===== src/rtl/tt_sweep_if.sv =====
// Host/gate bundle for tt_sweep_ctrl: sweep handshake, result registers and gate stimulus/response.
// slave = the sweep controller, master = host plus the gate under test.
interface tt_sweep_if #(
    parameter int N_IN = 2
) ();
    localparam int NV = 1 << N_IN;

    logic            start;
    logic [NV-1:0]   expected;
    logic [N_IN-1:0] dut_in;
    logic            dut_out;
    logic            busy;
    logic            done;
    logic [NV-1:0]   table_out;
    logic [N_IN:0]   mismatch_count;
    logic            pass;

    modport master (
        output start, expected, dut_out,
        input  dut_in, busy, done, table_out, mismatch_count, pass
    );

    modport slave (
        input  start, expected, dut_out,
        output dut_in, busy, done, table_out, mismatch_count, pass
    );
endinterface


===== src/rtl/tt_sweep_ctrl.sv =====
// Truth-table sweep sequencer: walks all 2^N_IN input vectors, settles, captures and checks the gate output.
// Optional macro TT_SWEEP_ABORT_EN: stop the sweep at the first mismatching vector.
module tt_sweep_ctrl #(
    parameter int N_IN   = 2,
    parameter int SETTLE = 2
) (
    input  logic clk,
    input  logic reset,
    tt_sweep_if.slave bus
);
    localparam int NV = 1 << N_IN;
    localparam int CW = (SETTLE > 1) ? $clog2(SETTLE) : 1;
    localparam int MW = N_IN + 1;

    localparam logic [1:0] IDLE    = 2'd0;
    localparam logic [1:0] WAIT    = 2'd1;
    localparam logic [1:0] CAPTURE = 2'd2;
    localparam logic [1:0] FINISH  = 2'd3;

    logic [1:0]    state;
    logic [CW-1:0] cnt;
    logic          miss;
    logic          last_vec;
    logic          end_sweep;
    logic [N_IN:0] mc_nxt;

    // dut_in doubles as the vector index; the two are always equal.
    always_comb begin
        miss      = (bus.dut_out != bus.expected[bus.dut_in]);
        last_vec  = (bus.dut_in == N_IN'(NV - 1));
        mc_nxt    = bus.mismatch_count + MW'(miss);
`ifdef TT_SWEEP_ABORT_EN
        end_sweep = last_vec | miss;
`else
        end_sweep = last_vec;
`endif
    end

    always_ff @(posedge clk or posedge reset) begin
        if (reset) begin
            state              <= IDLE;
            cnt                <= '0;
            bus.dut_in         <= '0;
            bus.busy           <= 1'b0;
            bus.done           <= 1'b0;
            bus.table_out      <= '0;
            bus.mismatch_count <= '0;
            bus.pass           <= 1'b0;
        end else begin
            case (state)
                IDLE: begin
                    if (bus.start) begin
                        state              <= WAIT;
                        cnt                <= '0;
                        bus.dut_in         <= '0;
                        bus.busy           <= 1'b1;
                        bus.table_out      <= '0;
                        bus.mismatch_count <= '0;
                        bus.pass           <= 1'b0;
                    end
                end
                WAIT: begin
                    if (cnt == CW'(SETTLE - 1)) begin
                        state <= CAPTURE;
                    end else begin
                        cnt <= cnt + 1'b1;
                    end
                end
                CAPTURE: begin
                    bus.table_out[bus.dut_in] <= bus.dut_out;
                    bus.mismatch_count        <= mc_nxt;
                    // Terminal check comes first so the index never wraps.
                    if (end_sweep) begin
                        state    <= FINISH;
                        bus.done <= 1'b1;
                        bus.pass <= (mc_nxt == '0);
                    end else begin
                        state      <= WAIT;
                        cnt        <= '0;
                        bus.dut_in <= bus.dut_in + 1'b1;
                    end
                end
                default: begin
                    state    <= IDLE;
                    bus.done <= 1'b0;
                    bus.busy <= 1'b0;
                end
            endcase
        end
    end
endmodule


===== src/flat_wrapper.sv =====
// flat-port wrapper written by rule: the top's interface ports become plain ports
module tt_sweep_ctrl_flat 
#(
    parameter int N_IN   = 2,
    parameter int SETTLE = 2
)
  (clk, reset, bus_start, bus_expected, bus_dut_out, bus_dut_in, bus_busy, bus_done, bus_table_out, bus_mismatch_count, bus_pass);
  tt_sweep_if #(.N_IN(N_IN)) bus_i ();
  input  logic clk;
  input  logic reset;
  input wire logic [$bits(bus_i.start)-1:0] bus_start;
  input wire logic [$bits(bus_i.expected)-1:0] bus_expected;
  input wire logic [$bits(bus_i.dut_out)-1:0] bus_dut_out;
  output wire logic [$bits(bus_i.dut_in)-1:0] bus_dut_in;
  output wire logic [$bits(bus_i.busy)-1:0] bus_busy;
  output wire logic [$bits(bus_i.done)-1:0] bus_done;
  output wire logic [$bits(bus_i.table_out)-1:0] bus_table_out;
  output wire logic [$bits(bus_i.mismatch_count)-1:0] bus_mismatch_count;
  output wire logic [$bits(bus_i.pass)-1:0] bus_pass;
  assign bus_i.start = bus_start;
  assign bus_i.expected = bus_expected;
  assign bus_i.dut_out = bus_dut_out;
  assign bus_dut_in = bus_i.dut_in;
  assign bus_busy = bus_i.busy;
  assign bus_done = bus_i.done;
  assign bus_table_out = bus_i.table_out;
  assign bus_mismatch_count = bus_i.mismatch_count;
  assign bus_pass = bus_i.pass;
  tt_sweep_ctrl #(.N_IN(N_IN), .SETTLE(SETTLE)) u_core (.clk(clk), .reset(reset), .bus(bus_i));
endmodule

===== config.mk =====
export PLATFORM = asap7
export DESIGN_NAME = tt_sweep_ctrl_flat
export DESIGN_NICKNAME = d
export VERILOG_FILES = /design/src/rtl/tt_sweep_if.sv /design/src/rtl/tt_sweep_ctrl.sv /design/src/flat_wrapper.sv
export SDC_FILE = /design/constraint.sdc
export NUM_CORES = 1
export LEC_CHECK = 0
export ABC_AREA = 1
export ABC_CLOCK_PERIOD_IN_PS = 351
export BUFFER_PORTS_ARGS = -buffer_cell BUFx4_ASAP7_75t_R
export CAP_MARGIN = 20
export CORE_AREA = 1 1 8.5 6.5
export CORNER = TC
export DETAILED_ROUTE_END_ITERATION = 10
export DIE_AREA = 0 0 9.5 7.5
export GPL_ROUTABILITY_DRIVEN = 0
export PLACE_DENSITY = 0.64
export SLEW_MARGIN = 10
export SYNTH_ARGS = -nofsm -noshare
export SYNTH_HDL_FRONTEND = slang
export SYNTH_SLANG_ARGS = --single-unit

===== constraint.sdc =====
# times in ps, capacitances in fF
create_clock -name clk -period 351 [get_ports clk]
set_clock_uncertainty 20 [all_clocks]
set_input_delay 17.55 -clock clk [delete_from_list [all_inputs] [get_ports clk]]
set_output_delay 17.55 -clock clk [all_outputs]
set_load 5 [all_outputs]

# Yosys cells after proc, flatten, opt, wreduce, memory -nomap -nowiden
# Index checks and enable logic that the tools add are counted.
totals:
  reg_bits: 15
  output_inout_bits: 12
  elab_cells: 63
op_classes:
  addsub: 3
  order_cmp: 2
  eq_ne: 8
  muxes: 26
  n_bitwise: 2
  reduce_logical: 14
op_table:
  columns: ["operator", "n"]
  rows:
  - ["$mux 2", 5]
  - ["$reduce_and 3->1", 3]
  - ["$mux 1", 8]
  - ["$pmux 4 s2", 1]
  - ["$reduce_and 2->1", 4]
  - ["$pmux 1 s2", 3]
  - ["$pmux 2 s3", 1]
  - ["$pmux 3 s2", 1]
  - ["$bwmux 4", 1]
  - ["$eq 2x2->1 const B", 2]
  - ["$mux 4", 1]
  - ["$ne 2x1->1 const B", 2]
  - ["$ne 2x2->1 const B", 2]
  - ["$pmux 2 s2", 1]
  - ["$reduce_or 2->1", 2]
  - ["$add 3x1->3", 1]
  - ["$logic_not 3->1", 1]
  - ["$lt 2x3->1 const B", 1]
  - ["$mux 3", 1]
  - ["$pmux 1 s3", 1]
  - ["$reduce_bool 3->1", 1]
  - ["$add 2x1->2 const B", 1]
  - ["$bmux 1 s2", 1]
  - ["$demux 1 s2", 1]
  - ["8 further kinds", 9]

# Depth between registers and ports, before layout
# Gate-level depths: netlist of run 1.
depth:
  depth_word: 7
  depth_mapped: 9
  depth_no_buf: 8

# Least setup slack after synthesis of run 1
# Ideal clock, no wire load.
synth_timing:
  path_type: "reg2reg"
  startpoint: "register u_core.bus.dut_in[0] (netlist name)"
  endpoint: "register u_core.bus.mismatch_count[1] (netlist name)"
  setup_ps: 18.9
  t_arrival_ps: 228.1
  required_ps: 312.1
  setup_slack_ps: 84.0
  path_stages_with_launch: 10
  n_path_buf: 1
  synth_period_minus_slack_ps: 267.0
  path_cell_list: "DFFASRHQNx1 BUFx12f NAND2x2 INVx2 OAI21x1 NAND3x1 NAND3x2 NOR2x2 NOR2x1 AO21x2"
synth_between:
  elab_chain_len: 5
synth_lines:
  columns: ["item", "line", "text"]
  rows:
  - ["$bmux 1 s2", "tt_sweep_ctrl.sv:29", "miss = (bus.dut_out != bus.expected[bus.dut_in]);"]
  - ["$mux 1 (not written as such)", "tt_sweep_ctrl.sv:29", null]
  - ["$ne 1x1->1", "tt_sweep_ctrl.sv:29", null]
  - ["$add 3x1->3", "tt_sweep_ctrl.sv:31", "mc_nxt = bus.mismatch_count + MW'(miss);"]
  - ["$pmux 3 s2", "tt_sweep_ctrl.sv:50", "case (state)"]
# No other way between the ends. The select of a mux whose other input is x is not followed.
# A chain may end at the register's enable or synchronous reset.

# Worst setup path in the final report of run 1
layout_timing:
  startpoint: "register u_core.bus.dut_in[1] (netlist name)"
  endpoint: "register u_core.bus.pass (netlist name)"
layout_between:
  elab_chain_len: 7
layout_lines:
  columns: ["item", "line", "text"]
  rows:
  - ["$bmux 1 s2", "tt_sweep_ctrl.sv:29", null]
  - ["$mux 1 (not written as such)", "tt_sweep_ctrl.sv:29", null]
  - ["$ne 1x1->1", "tt_sweep_ctrl.sv:29", null]
  - ["$add 3x1->3", "tt_sweep_ctrl.sv:31", null]
  - ["$logic_not 3->1", "tt_sweep_ctrl.sv:76", "bus.pass <= (mc_nxt == '0);"]
  - ["$mux 1", "tt_sweep_ctrl.sv:73", "if (end_sweep) begin"]
  - ["$pmux 1 s2", "tt_sweep_ctrl.sv:50", null]
# Parallel ways exist; a longest one is shown, timed or not. The select of a mux whose other input is x is not followed.

==> results of run 1 <==
==> per-layer routing <==
metal  vias to the layer above  share of wire  wire [um]
M1                         403              -          -
M2                         577           0.42        118
M3                          54           0.45        125
M4                           9           0.10         28
M5                           0          0.022          6
M6                           0              0          0
M7                           -              0          0
==> cell families (layout without fill, tap and decap cells) <==
logic type,Yosys count,after routing,synth area share
other,1,15,0.00292
and+or+nand+nor,34,34,0.269
buffers and inverters,28,51,0.130
DFF,15,15,0.380
AOI/OAI and AO/OA,30,30,0.218
==> stage by stage <==
stage	power, mW	instance area, um2	worst slack, ps
2_1_floorplan	0.224	15.6	84.0
4_1_cts	0.274	18.6	60.6
3_5_place_dp	0.246	18.2	59.3
5_1_grt	0.283	18.6	47.5
6_report	0.272	18.6	59.1
3_3_place_gp	0.244	18.2	63.1
==> worst reg2reg max path, stage by stage (launching register included) <==
cell and delay, ps:
DFFASRHQNx1 101, INVx4 26, OAI21x1 21, AOI21x1 27, NOR3x2 30, AOI21x1 19
NOR2x1 16, OAI21x1 15
==> cell type report <==
cell class              instances  area [um2]  area share
inverters                      26        1.37      0.0738
clock buffers                   4       0.292      0.0157
flip-flops and latches         15        5.69       0.306
tie cells                      15       0.656      0.0353
well taps                      40        1.17      0.0628
repair buffers                 21        2.10       0.113
multi-input cells              64        7.29       0.393
==> sequential cells by signal, indices dropped and copies added (netlist names) <==
name / count
u_core.bus.table_out: 4
u_core.bus.mismatch_count: 3
u_core.bus.dut_in: 2
u_core.state: 2
u_core.bus.busy: 1
u_core.bus.done: 1
u_core.bus.pass: 1
u_core.cnt: 1
==> worst paths after layout <==
kind,to,cells after the start
max,u_core.bus.pass$_DFFE_PP0P_,7
min,u_core.state[1]$_DFFE_PP0P_,3
max reg2reg,u_core.bus.pass$_DFFE_PP0P_,7
min reg2reg,u_core.bus.done$_DFFE_PP0P_,1
max in group asynchronous,u_core.bus.dut_in[1]$_DFFE_PP0P_,3
min in group clk,u_core.cnt$_DFFE_PP0P_,4
==> cell usage after synthesis, drive strengths merged <==
library cell  count  area share
NOR3              3       0.041
OA21              1      0.0068
AND2              5       0.033
BUF               2       0.039
OAI21             9       0.070
AOI21             5       0.039
OA211             1      0.0078
DFFASRHQN        15        0.38
AND3              2       0.012
OR3               1      0.0058
AO21              8       0.048
NOR2             10       0.066
AO32              6       0.047
NAND3             3       0.041
TIEHI             1      0.0029
INV              26       0.092
NAND2            10       0.070
==> report_power, final <==
group          switching, mW  total (mW)  internal [mW]  leakage (nW)
registers             0.0196      0.0822         0.0626          2.31
clock network         0.0165      0.0281         0.0116         0.273
logic                 0.0989       0.162         0.0630          11.2
total                  0.135       0.272          0.137          13.8
==> timing repair <==
action | 4_1_cts | 5_1_grt
hold buffers | 1 | 0
resized for setup | 0 | 0
endpoints found under the hold margin | 15 | 0
setup buffers | 0 | 0
==> results_dict.tcl, run 1 <==
set metrics [dict create \
    grtUsageTotal 0.0523 \
    hold_viol 0 \
    drc_errors 0 \
    cpMaxStageDelayCell "DFFASRHQNx1" \
    final_cell_mix "INVx1, BUFx4, DFFASRHQNx1, TIEHIx1, OAI21x1" \
    die_area_um2 71.3 \
    wirelength_um 278 \
    mostFrequentLayoutCell "INVx1" \
    row_count 20 \
    grt_max_degree 16 \
    min_path_type "in -> async" \
    fin_crit_sh 0.832 \
    fillers 225 \
    timing.rr.start "u_core.bus.dut_in[1]$_DFFE_PP0P_" \
    ir_drop_mv 3.25 \
    synth_area_um2 15.0 \
    min_period_ps 292 \
    crit_required_ps 358 \
    synth.distinct_cells 27 \
    cts_tree "built" \
    num_vias 1043 \
    worstSetupPathType "reg -> reg" \
    grt_busiest_layer "M2" \
    syn2layout_area_growth_pct 24.0 \
    synth_seq_area_share 0.380 \
    dp_hpwl_um 224 \
    end_kind "flop" \
    clk_latency_ps 44 \
    status "complete, no violations" \
    fin_hold_ws_ps 4.61 \
    cts-root-buf "BUFx2" \
    cp_max_fo 8 \
    path_clk_slew_ps 28 \
    critPathTopFamily "flip-flops" \
    antenna_cells 0 \
    maxCapViolCount 0 \
    power_density_mw_per_mm2 14700 \
    io_buffers 19 \
    tightest_slew_ps 133 \
    slew_headroom 0.583 \
    reg2reg_setup_slack_ps 59 \
    antenna_left 0 \
    m4_usage 0.0293 \
    post_drt_wl_per_cell_um 1.50 \
    ys_seq_elements 15 \
    fmax_mhz 3430 \
    htreeDepth 1 \
    nets 154 \
    dpl.cell_count 180 \
    path_cells "INVx4, OAI21x1, AOI21x1, NOR3x2, AOI21x1, NOR2x1, OAI21x1" \
    dr.pass1.iters 3 \
    cpPeakStageDelay_ps 101 \
    grt_pass1_vias 1017 \
    fin_util 0.461 \
    drt-initial-drc-count 10 \
    avgSynthCellArea_um2 0.139 \
    drv_slew 0 \
    grt_pass1_wl_um 469 \
    final_layout_size_suffix_gt1_frac 0.310 \
    tns_ps 0 \
    cts-buffers-inserted 3 \
    syn_inst 108 \
    grt-ovfl-total 0 \
    p_leak_nw 13.8 \
    cts_buffer_depth 2 \
    ys_warn_count 1 \
    setup_viol 0 \
    grt.m3_usage 0.0937 \
    initial_core_util 0.372 \
    core_area_um2 40.2 \
    crit_start "u_core.bus.dut_in[1]$_DFFE_PP0P_" \
    clock_sink_count 15 \
    die_w_um 9.50 \
    grt_util_m2 0.122 \
    startpoint_type "flop" \
    layout.cells.non_filler 185 \
    die-height_um 7.50 \
    cp.arrival_ps 299 \
    num_io_pins 20 \
    crit_buf_inv 1 \
    vias_per_cell 5.64 \
    rsz0062_at_grt "no" \
]
No activity file was read; power rests on OpenSTA's default activity.
==> run 2: changes to the inputs <==
ABC_AREA = 0   (was 1)
ABC_CLOCK_PERIOD_IN_PS = 250   (was 351)
CORE_AREA = 1 1 7.9 6.1   (was 1 1 8.5 6.5)
DIE_AREA = 0 0 8.9 7.1   (was 0 0 9.5 7.5)
PLACE_DENSITY = 0.67   (was 0.64)
clock period = 250 ps   (was 351 ps; I/O delays follow)
==> run 2 against run 1 <==
The run now ends with setup timing unresolved. Synthesized cell count shrank 12%. Routed wire length is 7.6% lower. Global-route usage is 0.24 points higher. Critical path depth shrank 1. Highest routed layer unchanged. Cell area decreased by 3.1%. Worst setup slack worse by 92 ps. Worst hold slack better by 1.1 ps. Register-to-register slack lost 92 ps. First-iteration DRC count is 90% higher.
==> results_dict.tcl, run 2 <==
set metrics [dict create \
    wirelength_um 257 \
    startpoint_type "flop" \
    nets 154 \
    fin_crit_sh 1.13 \
    row_count 18 \
    synth_area_um2 12.9 \
    vias_per_cell 5.68 \
    regMostFlops "u_core.bus.table_out" \
    grt-ovfl-total 0 \
    grt_pass1_wl_um 438 \
    synth_seq_area_share 0.442 \
    slew_headroom 0.585 \
    place_ws_ps -36.9 \
    synth_top_area_frac 0.442 \
    reg.largest.list "u_core.bus.table_out: 4 flops, u_core.bus.mismatch_count: 3 flops" \
    num_vias 1028 \
    hold_viol 0 \
    crit_start "u_core.bus.dut_in[1]$_DFFE_PP0P_" \
    crit_required_ps 260 \
    status "complete, but fails checks" \
    cp.arrival_ps 293 \
    ys_seq_elements 15 \
    setup_slack_ps -33.2 \
    synth_common_cells "DFFASRHQNx1, INVx1, OR3x1" \
    post-synth-top-area-cell "DFFASRHQNx1" \
    fin_hold_ws_ps 5.72 \
    grtUsageTotal 0.0548 \
    min_period_ps 283 \
    avgSynthCellArea_um2 0.135 \
    timing.rr.start "u_core.bus.dut_in[1]$_DFFE_PP0P_" \
    tightest_slew_ps 133 \
    ir_drop_mv 4.14 \
    fmax_mhz 3530 \
    worst_r2r_path_depth 6 \
    clk_latency_ps 45 \
    drv_slew 0 \
    clock_sink_count 15 \
    drt-initial-drc-count 19 \
    die_area_um2 63.2 \
    p_leak_nw 14.1 \
    dp_hpwl_um 199 \
    die_w_um 8.90 \
    fin_util 0.539 \
    largest_register_ff_count 4 \
    final_cell_mix "BUFx4, INVx1, DFFASRHQNx1, TIEHIx1, BUFx3" \
    path_clk_slew_ps 31 \
    min_path_type "in -> reg" \
    cts_tree "built" \
    cts-root-buf "BUFx2" \
    synth_flop_cell "DFFASRHQNx1" \
    antenna_left 0 \
    dr.pass1.iters 2 \
    setup_viol 4 \
    syn_inst 95 \
    mostFrequentLayoutCell "BUFx4" \
    cp-endpoint "u_core.bus.mismatch_count[2]$_DFFE_PP0P_" \
    end_kind "flop" \
    io_buffers 19 \
    worstSetupPathType "reg -> reg" \
    maxCapViolCount 0 \
    drc_errors 0 \
    synth.area.top_cells "DFFASRHQNx1, OAI21x1, OR3x1, INVx1, NOR2x1" \
    final_layout_size_suffix_gt1_frac 0.407 \
    antenna_cells 0 \
    r2r-end "u_core.bus.mismatch_count[2]$_DFFE_PP0P_" \
    ys_warn_count 1 \
    cts_buffer_depth 2 \
    layout.cells.non_filler 181 \
    cts-buffers-inserted 3 \
    violations "setup timing" \
    rsz0062_at_grt "yes" \
    cp_max_fo 8 \
    syn2layout_area_growth_pct 39.8 \
    htreeDepth 1 \
    reg2reg_setup_slack_ps -33 \
    grt_max_degree 16 \
    post_drt_wl_per_cell_um 1.42 \
    die-height_um 7.10 \
    synth.distinct_cells 26 \
    grt_pass1_vias 1000 \
    initial_core_util 0.386 \
    core_area_um2 33.3 \
    power_density_mw_per_mm2 23100 \
    num_io_pins 20 \
    dpl.cell_count 170 \
    synthArstFlopShare 1.00 \
    power_mw 0.414 \
]
## run 2: logic make-up (layout without fill, tap and decap cells)
group	count (synthesis)	count (layout)	synth area share
compound gates	25	25	0.224
xor+xnor	1	1	0.0125
buf+inv	24	60	0.112
flops	15	15	0.442
other cells	1	15	0.00340
simple gates	29	29	0.205
## run 2: layer usage
layer	track usage	share of wire	wire length (um)
M2	0.123	0.41	106
M3	0.104	0.46	119
M4	0.0331	0.10	26
M5	0.00842	0.019	5
M6	0	0	0
M7	0	0	0
## run 2: cell type report
| class | count | area (um2) |
|---|---|---|
| clock buffer | 4 | 0.423 |
| fill | 194 | 15.4 |
| inverter | 18 | 0.846 |
| multi-input combinational | 55 | 5.80 |
| sequential | 15 | 5.69 |
| tap | 36 | 1.05 |
| tie | 15 | 0.656 |
| timing repair buffer | 38 | 3.51 |
## run 2: stage by stage
stage / setup TNS (ps) / cell area [um2]
floorplan: -103 / 13.5
global placement: -109 / 17.0
detailed placement: -129 / 17.0
CTS: -128 / 17.8
global route: -157 / 18.0
finish: -123 / 18.0
## run 2: what timing repair did
item / in CTS / in global routing
hold buffers: 6 / 0
resized for setup: 0 / 1
setup endpoints to repair: 4 / 4
hold endpoints to repair: 23 / 0
setup buffers: 0 / 1
pin swaps: 3 / 3
## run 2: worst min-delay path by stage
| stage | startpoint | end | slack (ps) | cells past startpoint |
|---|---|---|---|---|
| detailed placement | bus_dut_out | u_core.bus.table_out[0]$_DFFE_PP0P_ | 30 | 2 |
| global placement | bus_dut_out | u_core.bus.table_out[0]$_DFFE_PP0P_ | 30 | 2 |
| CTS | bus_start | u_core.state[0]$_DFFE_PP0P_ | 5 | 4 |
| floorplan | bus_dut_out | u_core.bus.table_out[0]$_DFFE_PP0P_ | 0.4 | 1 |
| global route | bus_start | u_core.state[0]$_DFFE_PP0P_ | 5 | 4 |
| finish | bus_start | u_core.state[0]$_DFFE_PP0P_ | 6 | 4 |
## run 2: worst max-delay path, stage by stage, from the launching register on
cell,delay (ps)
DFFASRHQNx1,81
NAND2x1,13
OA211x2,35
AO21x1,25
XOR2x2,47
OR3x1,20
AO221x2,27
## run 2: report_power, final
part	total, mW	switching (mW)	internal (mW)
Sequential	0.121	0.0279	0.0934
Combinational	0.239	0.129	0.110
Clock	0.0542	0.0251	0.0291
Total	0.414	0.182	0.232
==> run 3: changes to the inputs <==
SETUP_SLACK_MARGIN = 5.0   (was unset)
==> run 3 against run 2 <==
The flow still finishes with violations (setup timing). Sequential cell count is the same. Combinational power grew 5%. Sequential share of layout area shrank 0.65 points. Final cell count grew 1.7%. Clock power is essentially flat. Global-route usage is the same. Utilization grew 1.1 points. Fmax is essentially flat. Largest cell class unchanged.
==> results_dict.tcl, run 3 (synthesis results as in run 2) <==
set metrics [dict create \
    cp.arrival_ps 292 \
    violations "setup timing" \
    row_count 18 \
    p_int_mw 0.243 \
    io_buffers 19 \
    rsz0062_at_grt "yes" \
    drt-initial-drc-count 12 \
    reg2reg_setup_slack_ps -33 \
    fin_crit_sh 1.13 \
    largest_register_ff_count 4 \
    grt_pass1_wl_um 438 \
    cts-buffers-inserted 3 \
    fin_util 0.551 \
    r2r-end "u_core.bus.mismatch_count[1]$_DFFE_PP0P_" \
    min_to "u_core.state[0]$_DFFE_PP0P_" \
    grt_max_degree 16 \
    cts_tree "built" \
    worstSetupPathType "reg -> reg" \
    antenna_left 0 \
    syn2layout_area_growth_pct 42.7 \
    clockPowerShare 0.127 \
    hold_viol 0 \
    grt-ovfl-total 0 \
    drv_slew 0 \
    min_period_ps 283 \
    comb_power_share 0.590 \
    antenna_cells 0 \
    path_clk_slew_ps 31 \
    p_leak_nw 14.7 \
    startpoint_type "flop" \
    fillers 193 \
    tightest_slew_ps 133 \
    crit_required_ps 259 \
    clock_sink_count 15 \
    core_area_um2 33.3 \
    regMostFlops "u_core.bus.table_out" \
    cpPeakStageDelay_ps 80 \
    clk_latency_ps 45 \
    num_io_pins 20 \
    min_path_type "in -> reg" \
    grtUsageTotal 0.0548 \
    timing.rr.start "u_core.bus.dut_in[1]$_DFFE_PP0P_" \
    power_frac_seq 0.283 \
    fmax_mhz 3530 \
    final_layout_size_suffix_gt1_frac 0.419 \
    nets 157 \
    die_w_um 8.90 \
    reg.largest.list "u_core.bus.table_out: 4 flops, u_core.bus.mismatch_count: 3 flops" \
    die-height_um 7.10 \
    die_area_um2 63.2 \
    num_vias 1038 \
    dr.pass1.iters 2 \
    slew_headroom 0.583 \
    dpl.cell_count 170 \
    drc_errors 0 \
    worst_r2r_path_depth 6 \
    setup_viol 4 \
    power_density_mw_per_mm2 23300 \
    hp-start "bus_start" \
    cts-root-buf "BUFx2" \
    initial_core_util 0.386 \
    wirelength_um 259 \
    end_kind "flop" \
    maxCapViolCount 0 \
    cts_buffer_depth 2 \
    vias_per_cell 5.64 \
    dp_hpwl_um 199 \
    whs_path_depth 4 \
    p_sw_mw 0.185 \
    layout.cells.non_filler 184 \
    sw_frac_of_total 0.432 \
    ir_drop_mv 4.71 \
    cp_max_fo 8 \
    status "complete, but fails checks" \
    grt_pass1_vias 1000 \
    setup_slack_ps -33.0 \
    path_cells "NAND2x1, OA211x2, AO21x1, XOR2x2, OR3x1, AOI22x1" \
    post_drt_wl_per_cell_um 1.41 \
    cpMaxStageDelayCell "DFFASRHQNx1" \
    final_cell_mix "BUFx4, INVx1, DFFASRHQNx1, TIEHIx1, BUFx3" \
    mostFrequentLayoutCell "BUFx4" \
    htreeDepth 1 \
]
[run 3: cell types whose count changed in the layout (fill, tap and decap cells not counted), sizes merged]
cell | previous run | this run
BUF | 42 | 45
[run 3: what timing repair did]
action / 4_1_cts / 5_1_grt
gates cloned: 0 / 0
hold buffers: 6 / 0
setup endpoints to repair: 4 / 7
resized for setup: 0 / 3
setup buffers: 0 / 4
pin swaps: 3 / 4
endpoints found under the hold margin: 23 / 0
[run 3: how the worst max path moves through the flow]
stage	slack, ps	from	end	cells past startpoint
floorplan	-30	u_core.bus.dut_in[1]$_DFFE_PP0P_	u_core.bus.pass$_DFFE_PP0P_	6
finish	-33	u_core.bus.dut_in[1]$_DFFE_PP0P_	u_core.bus.mismatch_count[1]$_DFFE_PP0P_	6
CTS	-36	u_core.bus.dut_in[1]$_DFFE_PP0P_	u_core.bus.mismatch_count[2]$_DFFE_PP0P_	6
global route	-42	u_core.bus.dut_in[1]$_DFFE_PP0P_	u_core.bus.mismatch_count[1]$_DFFE_PP0P_	6
detailed placement	-37	u_core.bus.dut_in[1]$_DFFE_PP0P_	u_core.bus.mismatch_count[1]$_DFFE_PP0P_	6
global placement	-30	u_core.bus.dut_in[1]$_DFFE_PP0P_	u_core.bus.mismatch_count[2]$_DFFE_PP0P_	6
[run 3: through the flow]
stage               instance area [um2]  setup slack, ps  hold slack, ps  setup TNS [ps]  power [mW]
finish                             18.4            -33.0            4.99            -123       0.428
global route                       18.4            -41.9            4.83            -157       0.442
CTS                                17.8            -35.6            5.48            -128       0.408
global placement                   17.0            -30.4            30.3            -109       0.350
floorplan                          13.5            -29.8           0.397            -103       0.294
detailed placement                 17.0            -36.9            30.0            -129       0.353
[run 3: area by class of cell]
class	count	area (um2)	area share
Tap cell	36	1.05	0.0572
Tie cell	15	0.656	0.0357
Clock buffer	4	0.423	0.0230
Multi-Input combinational cell	55	5.80	0.316
Sequential cell	15	5.69	0.310
Inverter	18	0.846	0.0461
Timing Repair Buffer	41	3.89	0.212
[run 3: power groups by stage]
stage | clock network [mW] | registers, mW | logic (mW)
2_1_floorplan | 0 | 0.109 | 0.185
3_3_place_gp | 0 | 0.123 | 0.228
3_5_place_dp | 0 | 0.124 | 0.229
4_1_cts | 0.0543 | 0.121 | 0.232
5_1_grt | 0.0567 | 0.123 | 0.262
6_report | 0.0541 | 0.121 | 0.252
[run 3: metal layers]
layer	vias to the layer above	track usage	wire length (um)
M1	401	-	-
M2	574	0.123	103
M3	52	0.104	121
M4	11	0.0331	27
M5	0	0.00842	5
M6	0	0	0
M7	-	0	0
[run 3: worst max-delay path, delay by kind of cell (launching register included)]
family | cells | cell delay, ps
AO/OA/AOI/OAI | 3 | 76
flip-flops | 1 | 80
XOR/XNOR | 1 | 40
AND/OR/NAND/NOR | 2 | 50
